## src/rtl/ex_muldiv.sv

```systemverilog
// ex_muldiv: iterative EX-stage multiply/divide unit owning the HI/LO registers.
// A MULT/MULTU/DIV/DIVU runs for XLEN iterations on operand magnitudes, then
// a single fix-up cycle applies sign correction and commits the result to
// HI/LO. MTHI/MTLO are accepted only while idle. Any HI/LO access or new
// issue that arrives while an operation is in flight raises a stall.
module ex_muldiv #(
  parameter int XLEN = 32
) (
  input  logic            clk,
  input  logic            reset,
  input  logic            flush,
  input  logic            start,
  input  logic [1:0]      op,
  input  logic [XLEN-1:0] rs_data,
  input  logic [XLEN-1:0] rt_data,
  input  logic            hi_we,
  input  logic            lo_we,
  input  logic [XLEN-1:0] wdata,
  input  logic            hilo_rd,
  output logic [XLEN-1:0] hi,
  output logic [XLEN-1:0] lo,
  output logic            busy,
  output logic            done,
  output logic            stall
);

  localparam int CW = $clog2(XLEN);

  typedef enum logic [1:0] {IDLE, CALC, FIX} state_t;

  state_t              r_state;
  state_t              w_nextState;

  logic [CW-1:0]       r_cnt;
  logic                r_isDiv;
  logic                r_negRes;
  logic                r_negRem;
  logic                r_divZero;
  logic [XLEN-1:0]     r_origRs;
  logic [XLEN-1:0]     r_a;
  logic [XLEN-1:0]     r_b;
  logic [2*XLEN-1:0]   r_acc;
  logic [XLEN-1:0]     r_rem;
  logic [XLEN-1:0]     r_quo;
  logic [XLEN-1:0]     r_hi;
  logic [XLEN-1:0]     r_lo;
  logic                r_done;

  // Issue-time operand conditioning: signed ops (op[0]==0) work on magnitudes.
  logic                w_signedOp;
  logic                w_rsNeg;
  logic                w_rtNeg;
  logic [XLEN-1:0]     w_rsMag;
  logic [XLEN-1:0]     w_rtMag;

  // Per-iteration datapath for shift-add multiply and restoring divide.
  logic [XLEN:0]       w_addSum;
  logic [XLEN:0]       w_shift;
  logic                w_ge;
  logic [XLEN-1:0]     w_diff;

  // Sign-corrected results presented to HI/LO during FIX.
  logic [2*XLEN-1:0]   w_prod;
  logic [XLEN-1:0]     w_quoFix;
  logic [XLEN-1:0]     w_remFix;
  logic [XLEN-1:0]     w_hiRes;
  logic [XLEN-1:0]     w_loRes;

  assign w_signedOp = ~op[0];
  assign w_rsNeg    = w_signedOp & rs_data[XLEN-1];
  assign w_rtNeg    = w_signedOp & rt_data[XLEN-1];
  assign w_rsMag    = w_rsNeg ? (~rs_data + 1'b1) : rs_data;
  assign w_rtMag    = w_rtNeg ? (~rt_data + 1'b1) : rt_data;

  assign w_addSum = {1'b0, r_acc[2*XLEN-1:XLEN]} + (r_acc[0] ? {1'b0, r_a} : '0);
  assign w_shift  = {r_rem, r_quo[XLEN-1]};
  assign w_ge     = (w_shift >= {1'b0, r_b});
  assign w_diff   = w_shift[XLEN-1:0] - r_b;

  assign w_prod   = r_negRes ? (~r_acc + 1'b1) : r_acc;
  assign w_quoFix = r_negRes ? (~r_quo + 1'b1) : r_quo;
  assign w_remFix = r_negRem ? (~r_rem + 1'b1) : r_rem;

  // Select what FIX commits: product halves, quotient/remainder, or the
  // divide-by-zero pattern that returns the untouched dividend.
  always_comb begin
    w_hiRes = w_prod[2*XLEN-1:XLEN];
    w_loRes = w_prod[XLEN-1:0];
    if (r_isDiv) begin
      if (r_divZero) begin
        w_hiRes = r_origRs;
        w_loRes = '1;
      end else begin
        w_hiRes = w_remFix;
        w_loRes = w_quoFix;
      end
    end
  end

  // State register.
  always_ff @(posedge clk or posedge reset) begin
    if (reset) r_state <= IDLE;
    else       r_state <= w_nextState;
  end

  // Next-state logic; flush squashes an issue and aborts an in-flight op.
  always_comb begin
    w_nextState = r_state;
    case (r_state)
      IDLE: if (start && !flush) w_nextState = CALC;
      CALC: begin
        if (flush)              w_nextState = IDLE;
        else if (r_cnt == '0)   w_nextState = FIX;
      end
      FIX:     w_nextState = IDLE;
      default: w_nextState = IDLE;
    endcase
  end

  // Operand latch at issue and one multiply or divide iteration per CALC cycle.
  always_ff @(posedge clk or posedge reset) begin
    if (reset) begin
      r_cnt     <= '0;
      r_isDiv   <= 1'b0;
      r_negRes  <= 1'b0;
      r_negRem  <= 1'b0;
      r_divZero <= 1'b0;
      r_origRs  <= '0;
      r_a       <= '0;
      r_b       <= '0;
      r_acc     <= '0;
      r_rem     <= '0;
      r_quo     <= '0;
    end else if (r_state == IDLE) begin
      if (start && !flush) begin
        r_cnt     <= CW'(XLEN - 1);
        r_isDiv   <= op[1];
        r_negRes  <= w_rsNeg ^ w_rtNeg;
        r_negRem  <= w_rsNeg;
        r_divZero <= (rt_data == '0);
        r_origRs  <= rs_data;
        r_a       <= w_rsMag;
        r_b       <= w_rtMag;
        r_acc     <= {{XLEN{1'b0}}, w_rtMag};
        r_rem     <= '0;
        r_quo     <= w_rsMag;
      end
    end else if (r_state == CALC) begin
      r_cnt <= r_cnt - 1'b1;
      if (r_isDiv) begin
        r_rem <= w_ge ? w_diff : w_shift[XLEN-1:0];
        r_quo <= {r_quo[XLEN-2:0], w_ge};
      end else begin
        r_acc <= {w_addSum, r_acc[XLEN-1:1]};
      end
    end
  end

  // HI/LO: committed at FIX unless flushed; MTHI/MTLO only land while idle.
  always_ff @(posedge clk or posedge reset) begin
    if (reset) begin
      r_hi <= '0;
      r_lo <= '0;
    end else if (r_state == FIX) begin
      if (!flush) begin
        r_hi <= w_hiRes;
        r_lo <= w_loRes;
      end
    end else if (r_state == IDLE) begin
      if (hi_we) r_hi <= wdata;
      if (lo_we) r_lo <= wdata;
    end
  end

  // Completion pulse for the cycle after a committed FIX.
  always_ff @(posedge clk or posedge reset) begin
    if (reset) r_done <= 1'b0;
    else       r_done <= (r_state == FIX) && !flush;
  end

  assign hi    = r_hi;
  assign lo    = r_lo;
  assign done  = r_done;
  assign busy  = (r_state != IDLE);
  assign stall = busy & (start | hilo_rd | hi_we | lo_we);

endmodule
```

## config.mk

```make
export PLATFORM = ihp-sg13g2
export DESIGN_NAME = ex_muldiv
export DESIGN_NICKNAME = d
export VERILOG_FILES = /design/src/rtl/ex_muldiv.sv
export SDC_FILE = /design/constraint.sdc
export NUM_CORES = 1
export LEC_CHECK = 0
export BUFFER_PORTS_ARGS = -buffer_cell sg13g2_buf_2
export CAP_MARGIN = 40
export CORE_MARGIN = 17
export CORE_UTILIZATION = 66
export DETAILED_ROUTE_END_ITERATION = 10
export PLACE_DENSITY = 0.94
export SLEW_MARGIN = 30
export SYNTH_ARGS = -nofsm -noshare
export SYNTH_HDL_FRONTEND = slang
export SYNTH_SLANG_ARGS = --single-unit
export TNS_END_PERCENT = 20
```

## constraint.sdc

```tcl
create_clock -name clk -period 12.8 [get_ports clk]
set_clock_uncertainty 0.2 [all_clocks]
set_input_delay 3.2 -clock clk [delete_from_list [all_inputs] [get_ports clk]]
set_output_delay 3.2 -clock clk [all_outputs]
set_load 0.03 [all_outputs]
```

# [After elaboration in Yosys (flattened, before gate mapping)]
# Index checks and enable logic that the tools add are counted.
[classes] n_mux=38 reduce_logical=19 eq_ne=6 n_lt_le_gt_ge=1 bitwise=13 addsub=8
[ops] op="32-bit 2-to-1 mux" n=26
[ops] op="64-bit 2-to-1 mux" n=5
[ops] op="32-bit by 1-bit adder with 32-bit output, second input constant" n=4
[ops] op="32-bit inverter" n=4
[ops] op="64-bit by 1-bit adder with 64-bit output, second input constant" n=1
[ops] op="64-bit inverter" n=1
[ops] op="32-bit by 32-bit adder with 33-bit output" n=1
[ops] op="33-bit by 32-bit >= comparator with 1-bit output" n=1
[ops] op="32-bit logical NOT" n=1
[ops] op="32-bit subtractor" n=1
[ops] op="5-bit 2-to-1 mux" n=3
[ops] op="3-bit AND reduction" n=4
[ops] op="2-bit nonzero test" n=6
[ops] op="2-bit 2-to-1 mux" n=3
[ops] op="2-bit AND reduction" n=3
[ops] op="5-bit logical NOT" n=1
[ops] op="5-bit by 1-bit subtractor with 5-bit output, second input constant" n=1
[ops] op="2-bit inequality test, second input constant" n=2
[ops] op="2-bit one-hot mux with 2 select lines" n=1
[ops] op="1-bit bitwise AND" n=3
[ops] op="3-bit inequality test, second input constant" n=1
[ops] op="1-bit OR" n=3
[ops] op="2-bit by 1-bit equality test with 1-bit output, second input constant" n=1
[ops] op="2-bit equality test, second input constant" n=1
[ops] op="6 further kinds" n=7
[word_totals] word_cells=100 inputBits=105 ff_bits=300

# [Depth between registers and ports, before layout]
# Gate-level depths: netlist of the first run.
[logic_depth] word_depth=7 ltp_mapped=31 ltp_nobuf=20

# [Worst setup path after synthesis of the first run]
# No wires, ideal clock.
[synth_path] path_kind="input -> output" startpoint="in start" endpoint="out stall" n_path_buf=0 t_arrival_ns=3.477 path_slack_ns=5.923 required_time_ns=9.400 cell_stages=2 path_cell_list="nor4_1 nor2_1"
[synth_via] elab_chain_cells=4
[synth_rtl] element="start: declaration" line="12" text="input logic start,"
[synth_rtl] element="1-bit OR (3 in a row)" line="185" text="assign stall = busy & (start | hilo_rd | hi_we | lo_we);"
[synth_rtl] element="1-bit bitwise AND" line="185"
[synth_rtl] element="end: declaration" line="24" text="output logic stall"
# No other way between the ends.

# [Worst setup path after layout of the first run]
# Ends and elaborated chain as after synthesis.

==> impl_metrics.toml, run 1 <==
[route]
wl_per_cell_um = 32.1
ant_nets = 0
drc = 0
vias = 22100
first_pass_iters = 5
routed_wl_um = 96600
drt-initial-drc-count = 2190
vias_per_cell = 7.33

[final_layout]
drive_gt1_frac = 0.0757
final_util = 0.720
diodes = 0
fin_area_sq_mm = 0.0414
syn_to_final_growth_pct = 7.13
fill_cells = 2427
fin_nets = 3115
layout.cells.non_filler = 3011

[synth]
synth_top_area_frac = 0.379
ys_types = 33
yosysSeqAreaShare = 0.379
yosysTopAreaCell = "dfrbpq_1"
ys_ff_latch = 299
synth_area_sq_mm = 0.0386
synthCells = 2897
synth_area_leaders = "dfrbpq_1 38%, o21ai_1 11%, nand2_1 8.1%"
yosysWarnings = 1
syn_nets = 3002
syn-mean-instance-area_sq_um = 13.3

[clocking]
cts_max_path_buffers = 3
cts_tree = "built"
cts_setup_buffers = 0
insertion_delay_ns = 0.32
cts_resized = 0
cts_buffers = 47
htree_num_levels = 3
cts_num_sinks = 299
hold_buffers = 0
clk_pin_slew_ns = 0.03
clockRootBuffer = "buf_8"

[hold_path]
hold_depth = 2
worstHoldPathType = "reg -> reg"
min_from = "hi[9]$_DFFE_PP0P_"
min_to = "hi[9]$_DFFE_PP0P_"

[power_and_ir_drop]
ir_worst_vdd_v = 0.00135
power_density_mw_per_mm2 = 99.1
total_power_mw = 4.10
leakage_nw = 1310

[floorplan]
placementRows = 63
die_w_um = 276
start_util = 0.672
tapCellCount = 0
die_area_sq_mm = 0.0762
io-pin-count = 172
core_area_sq_mm = 0.0575
fp.dieH_um = 276

[setup_path]
cp-start-kind = "input pin"
timing.rr.end = "r_acc[63]$_DFFE_PP0P_"
rrSetupSlack_ns = 7.87
path_max_fanout = 2
end_kind = "output port"
critical_path_arrival_ns = 3.67
cp.required_ns = 9.40
rr_startpoint = "r_acc[0]$_DFFE_PP0P_"
crit_type = "in -> out"
rr_worst_depth = 22

[run]
cap_violations = 0

[global_route]
track_usage = 0.162
grt_pass1_vias = 19800
antenna_found_initial = 0
grt_first_pass_wirelength_um = 145000
overflow = 0
grt_start_max_net_pins = 9

[sta]
setup_tns_ns = 0
hold_viol = 0
tightest_slew_ns = 0.552
max_slew_margin = 0.780
fin_ws_ns = 5.73
drv_fanout = 0
hold_ws_ns = 0.0823
period_share = 0.552
rsz0062_at_grt = "no"
slew_viol_final = 0
setup_viol = 0
period_needed_ns = 7.07
timing.fmax_mhz = 141

[place]
place_hpwl_um = 75200
globalplace.congestion = 0.577
dpl.cell_count = 2961
port-buffer-count = 171
dpl_worst_slack_ns = 5.75
place_area_sq_mm = 0.0393

[outcome]
status = "finished, final reports clean"
==> final cells by class <==
type	count	area, sq um	share of cell area
Multi-Input combinational cell	2127	20700	0.499
Timing Repair Buffer	434	3460	0.0836
Inverter	101	550	0.0133
Sequential cell	299	14600	0.354
Clock buffer	50	2070	0.0500
==> kinds of logic (layout without fill, tap and decap cells) <==
kind of cell / after synthesis / in the layout / synth area share
and+or+nand+nor: 1038 / 1038 / 0.221
AOI/OAI and AO/OA: 753 / 753 / 0.185
buffers and inverters: 471 / 585 / 0.0861
xor gates and xnor gates: 301 / 301 / 0.113
DFF: 299 / 299 / 0.379
muxes: 35 / 35 / 0.0164
==> cell usage after synthesis (all sizes together) <==
library cell	count
a22oi	41
or2	33
nand2	433
and4	4
and2	36
dfrbpq	299
nor2b	39
nand2b	73
buf	370
and3	9
inv	101
xor2	97
nand3b	8
a21oi	201
nor2	238
xnor2	204
nor4	21
a21o	16
or4	13
or3	15
mux2	35
nand4	10
a221oi	33
nor3	62
o21ai	462
nand3	44
==> placed cells by master, fill, tap and decap left out, types with 44 or more instances in the layout <==
master    synthesis  layout
nand3_1          44      44
xnor2_1         204     204
nand2_1         433     433
nand2b_1         72      72
xor2_1           97      97
buf_1           354     263
dfrbpq_1        299     299
inv_1           101     101
a21oi_1         201     201
buf_2            12     171
nor2_1          238     238
nor3_1           59      59
o21ai_1         462     462
==> where the power goes <==
group | internal (mW) | switching [mW] | total (mW)
Clock | 0.515 | 0.288 | 0.804
Combinational | 0.549 | 0.899 | 1.45
Sequential | 1.60 | 0.248 | 1.85
Total | 2.67 | 1.44 | 4.10
==> metal layers <==
metal	global-route usage	up-vias	routed length [um]
Metal5	0.00266	-	681
Metal4	0.0346	37	14600
Metal3	0.221	1911	38000
Metal2	0.412	10200	43300
Metal1	-	9968	-
==> worst max-delay path by stage <==
stage,startpoint,end,slack [ns],cells after the start
6_report,start,stall,5.73,4
5_1_grt,start,stall,5.70,4
3_3_place_gp,start,stall,5.77,4
2_1_floorplan,reset,done$_DFF_PP0_,4.15,1
4_1_cts,start,stall,5.74,4
3_5_place_dp,start,stall,5.75,4
==> critical path, cell delays in order <==
cell and delay (ns):
buf_2 0.06, nor4_1 0.16, nor2_1 0.08, buf_2 0.15
==> sequential cells by signal, summed over array words and instances (netlist names), 2 cells and up <==
signal,flops
hi,32
lo,32
r_a,31
r_acc,64
r_b,32
r_cnt,5
r_origRs,32
r_quo,32
r_rem,32
r_state,2
Note: power is estimated with default switching activity, not from simulation.
==> inputs of run 2 (changes only) <==
--- a/config.mk
+++ b/config.mk
@@ -8,9 +8,9 @@
 export BUFFER_PORTS_ARGS = -buffer_cell sg13g2_buf_2
 export CAP_MARGIN = 40
 export CORE_MARGIN = 17
-export CORE_UTILIZATION = 66
+export CORE_UTILIZATION = 62
 export DETAILED_ROUTE_END_ITERATION = 10
-export PLACE_DENSITY = 0.94
+export PLACE_DENSITY = 0.89
 export SLEW_MARGIN = 30
 export SYNTH_ARGS = -nofsm -noshare
 export SYNTH_HDL_FRONTEND = slang
==> constraint.sdc (replaced) <==
create_clock -name clk -period 7.4 [get_ports clk]
set_clock_uncertainty 0.2 [all_clocks]
set_input_delay 1.85 -clock clk [delete_from_list [all_inputs] [get_ports clk]]
set_output_delay 1.85 -clock clk [all_outputs]
set_load 0.03 [all_outputs]
==> impl_metrics.toml, run 2 (synthesis results as in run 1) <==
[outcome]
status = "finished, final reports clean"

[final_layout]
mostFrequentLayoutCell = "o21ai_1"
seq_area_sq_mm = 0.0146
diodes = 0
largest_reg_flops = 64
fin_nets = 3110
largest_register = "r_acc"
multi_input_area_sq_mm = 0.0207
drive_gt1_frac = 0.0762
fin_area_sq_mm = 0.0414
mostFrequentLayoutCells = "462 x o21ai_1, 433 x nand2_1, 299 x dfrbpq_1"
fill_cells = 2880
syn_to_final_growth_pct = 7.04

[sta]
hold_viol = 0
tightest_slew_ns = 0.638
max_slew_margin = 0.746
period_needed_ns = 5.24
timing.fmax_mhz = 191
period_share = 0.708
setup_tns_ns = 0
rsz0062_at_grt = "no"
hold_ws_ns = 0.0836
slew_viol_final = 0
drv_fanout = 0
setup_viol = 0

[place]
place_area_sq_mm = 0.0393
globalplace.congestion = 0.556
port-buffer-count = 171
place_hpwl_um = 73700

[clocking]
cts_tree = "built"
insertion_delay_ns = 0.33
cts_max_path_buffers = 3
hold_buffers = 0
cts_buffers = 47
clockRootBuffer = "buf_8"
cts_setup_buffers = 0
cts_resized = 0
htree_num_levels = 3
clk_pin_slew_ns = 0.03
cts_num_sinks = 299

[setup_path]
endpoint = "r_quo[31]$_DFFE_PP0P_"
end_kind = "flop"
rr_startpoint = "r_acc[0]$_DFFE_PP0P_"
cp-start-kind = "input pin"
slowest_stage = "nor4_1"
rrSetupSlack_ns = 2.66
rr_worst_depth = 22
path_max_fanout = 6
crit_type = "in -> reg"
timing.rr.end = "r_acc[62]$_DFFE_PP0P_"
cp.buffers_inverters = 1
critPathLaunch = "rs_data[0]"
cp.required_ns = 7.38
critical_path.top_delay_family = "simple AND/OR/NAND/NOR gates"
cp.depth = 21
cp_cell_sequence = "buf_2 > nor4_1 > nand3_1 > nor4_1 > nor2b_1 > nor2b_1 > nor2b_1 > nand3_1 > nor2_1 > nand2b_1 > nor3_1 > nand2b_1 > nor3_1 > nand2b_1 > nor3_1 > nand2b_1 > nor3_1 > nor2b_1 > o21ai_1 > o21ai_1 > mux2_1"
max_stage_delay_ns = 0.30
critical_path_arrival_ns = 5.22

[route]
vias_per_cell = 7.06
wl_per_cell_um = 30.6
vias = 21200
drc = 0
drt-initial-drc-count = 2162
ant_nets = 0
routed_wl_um = 91900
first_pass_iters = 5

[global_route]
overflow = 0
grt_first_pass_wirelength_um = 138000
antenna_found_initial = 0
track_usage = 0.145
grt_start_max_net_pins = 9
grt_pass1_vias = 19400

[power_and_ir_drop]
total_power_mw = 7.03
ir_worst_vdd_v = 0.00334
leakage_nw = 1510
power_density_mw_per_mm2 = 170

[floorplan]
die_area_sq_mm = 0.0805
core_area_sq_mm = 0.0612
io-pin-count = 172
start_util = 0.631
fp.dieH_um = 284
tapCellCount = 0
placementRows = 65
die_w_um = 284

[run]
cap_violations = 0

[hold_path]
worstHoldPathType = "reg -> reg"
[run 2: changes by cell type in the layout (fill, tap and decap cells not counted)]
cell | before | now
buf_1 | 263 | 257
buf_2 | 171 | 172
[run 2: metrics by stage]
step                 util  cells  worst slack, ns
floorplan               -   2897           0.0994
global route        0.676   3006             1.89
global placement    0.642   2956             2.12
detailed placement  0.642   2956             2.00
finish              0.676   3006             2.16
CTS                 0.676   3006             2.29
[run 2: cell type report]
cell class	count	area share
multi-input combinational	2127	0.500
sequential	299	0.354
timing repair buffer	429	0.0828
clock buffer	50	0.0501
inverter	101	0.0133
[run 2: worst min-delay path, cell delays in order, from the launching register on]
cell and delay (ns):
dfrbpq_1 0.17, nand2_1 0.04, o21ai_1 0.04
[run 2: power by group]
group	switching (mW)	internal [mW]
registers	0.412	2.77
clock network	0.500	0.891
logic	1.51	0.949
[run 2: layer usage]
metal | wire length, um | GRT usage
Metal5 | 245 | 0
Metal4 | 11200 | 0.0260
Metal3 | 38300 | 0.213
Metal2 | 42100 | 0.358
[run 2: how the worst min path moves through the flow]
stage                             startpoint                       end  cells after the start
floorplan           r_origRs[12]$_DFFE_PP0P_  r_origRs[12]$_DFFE_PP0P_                      2
global placement           lo[4]$_DFFE_PP0P_         lo[4]$_DFFE_PP0P_                      2
detailed placement        lo[22]$_DFFE_PP0P_        lo[22]$_DFFE_PP0P_                      2
CTS                       lo[22]$_DFFE_PP0P_        lo[22]$_DFFE_PP0P_                      2
global route              hi[30]$_DFFE_PP0P_        hi[30]$_DFFE_PP0P_                      2
finish                    lo[22]$_DFFE_PP0P_        lo[22]$_DFFE_PP0P_                      2
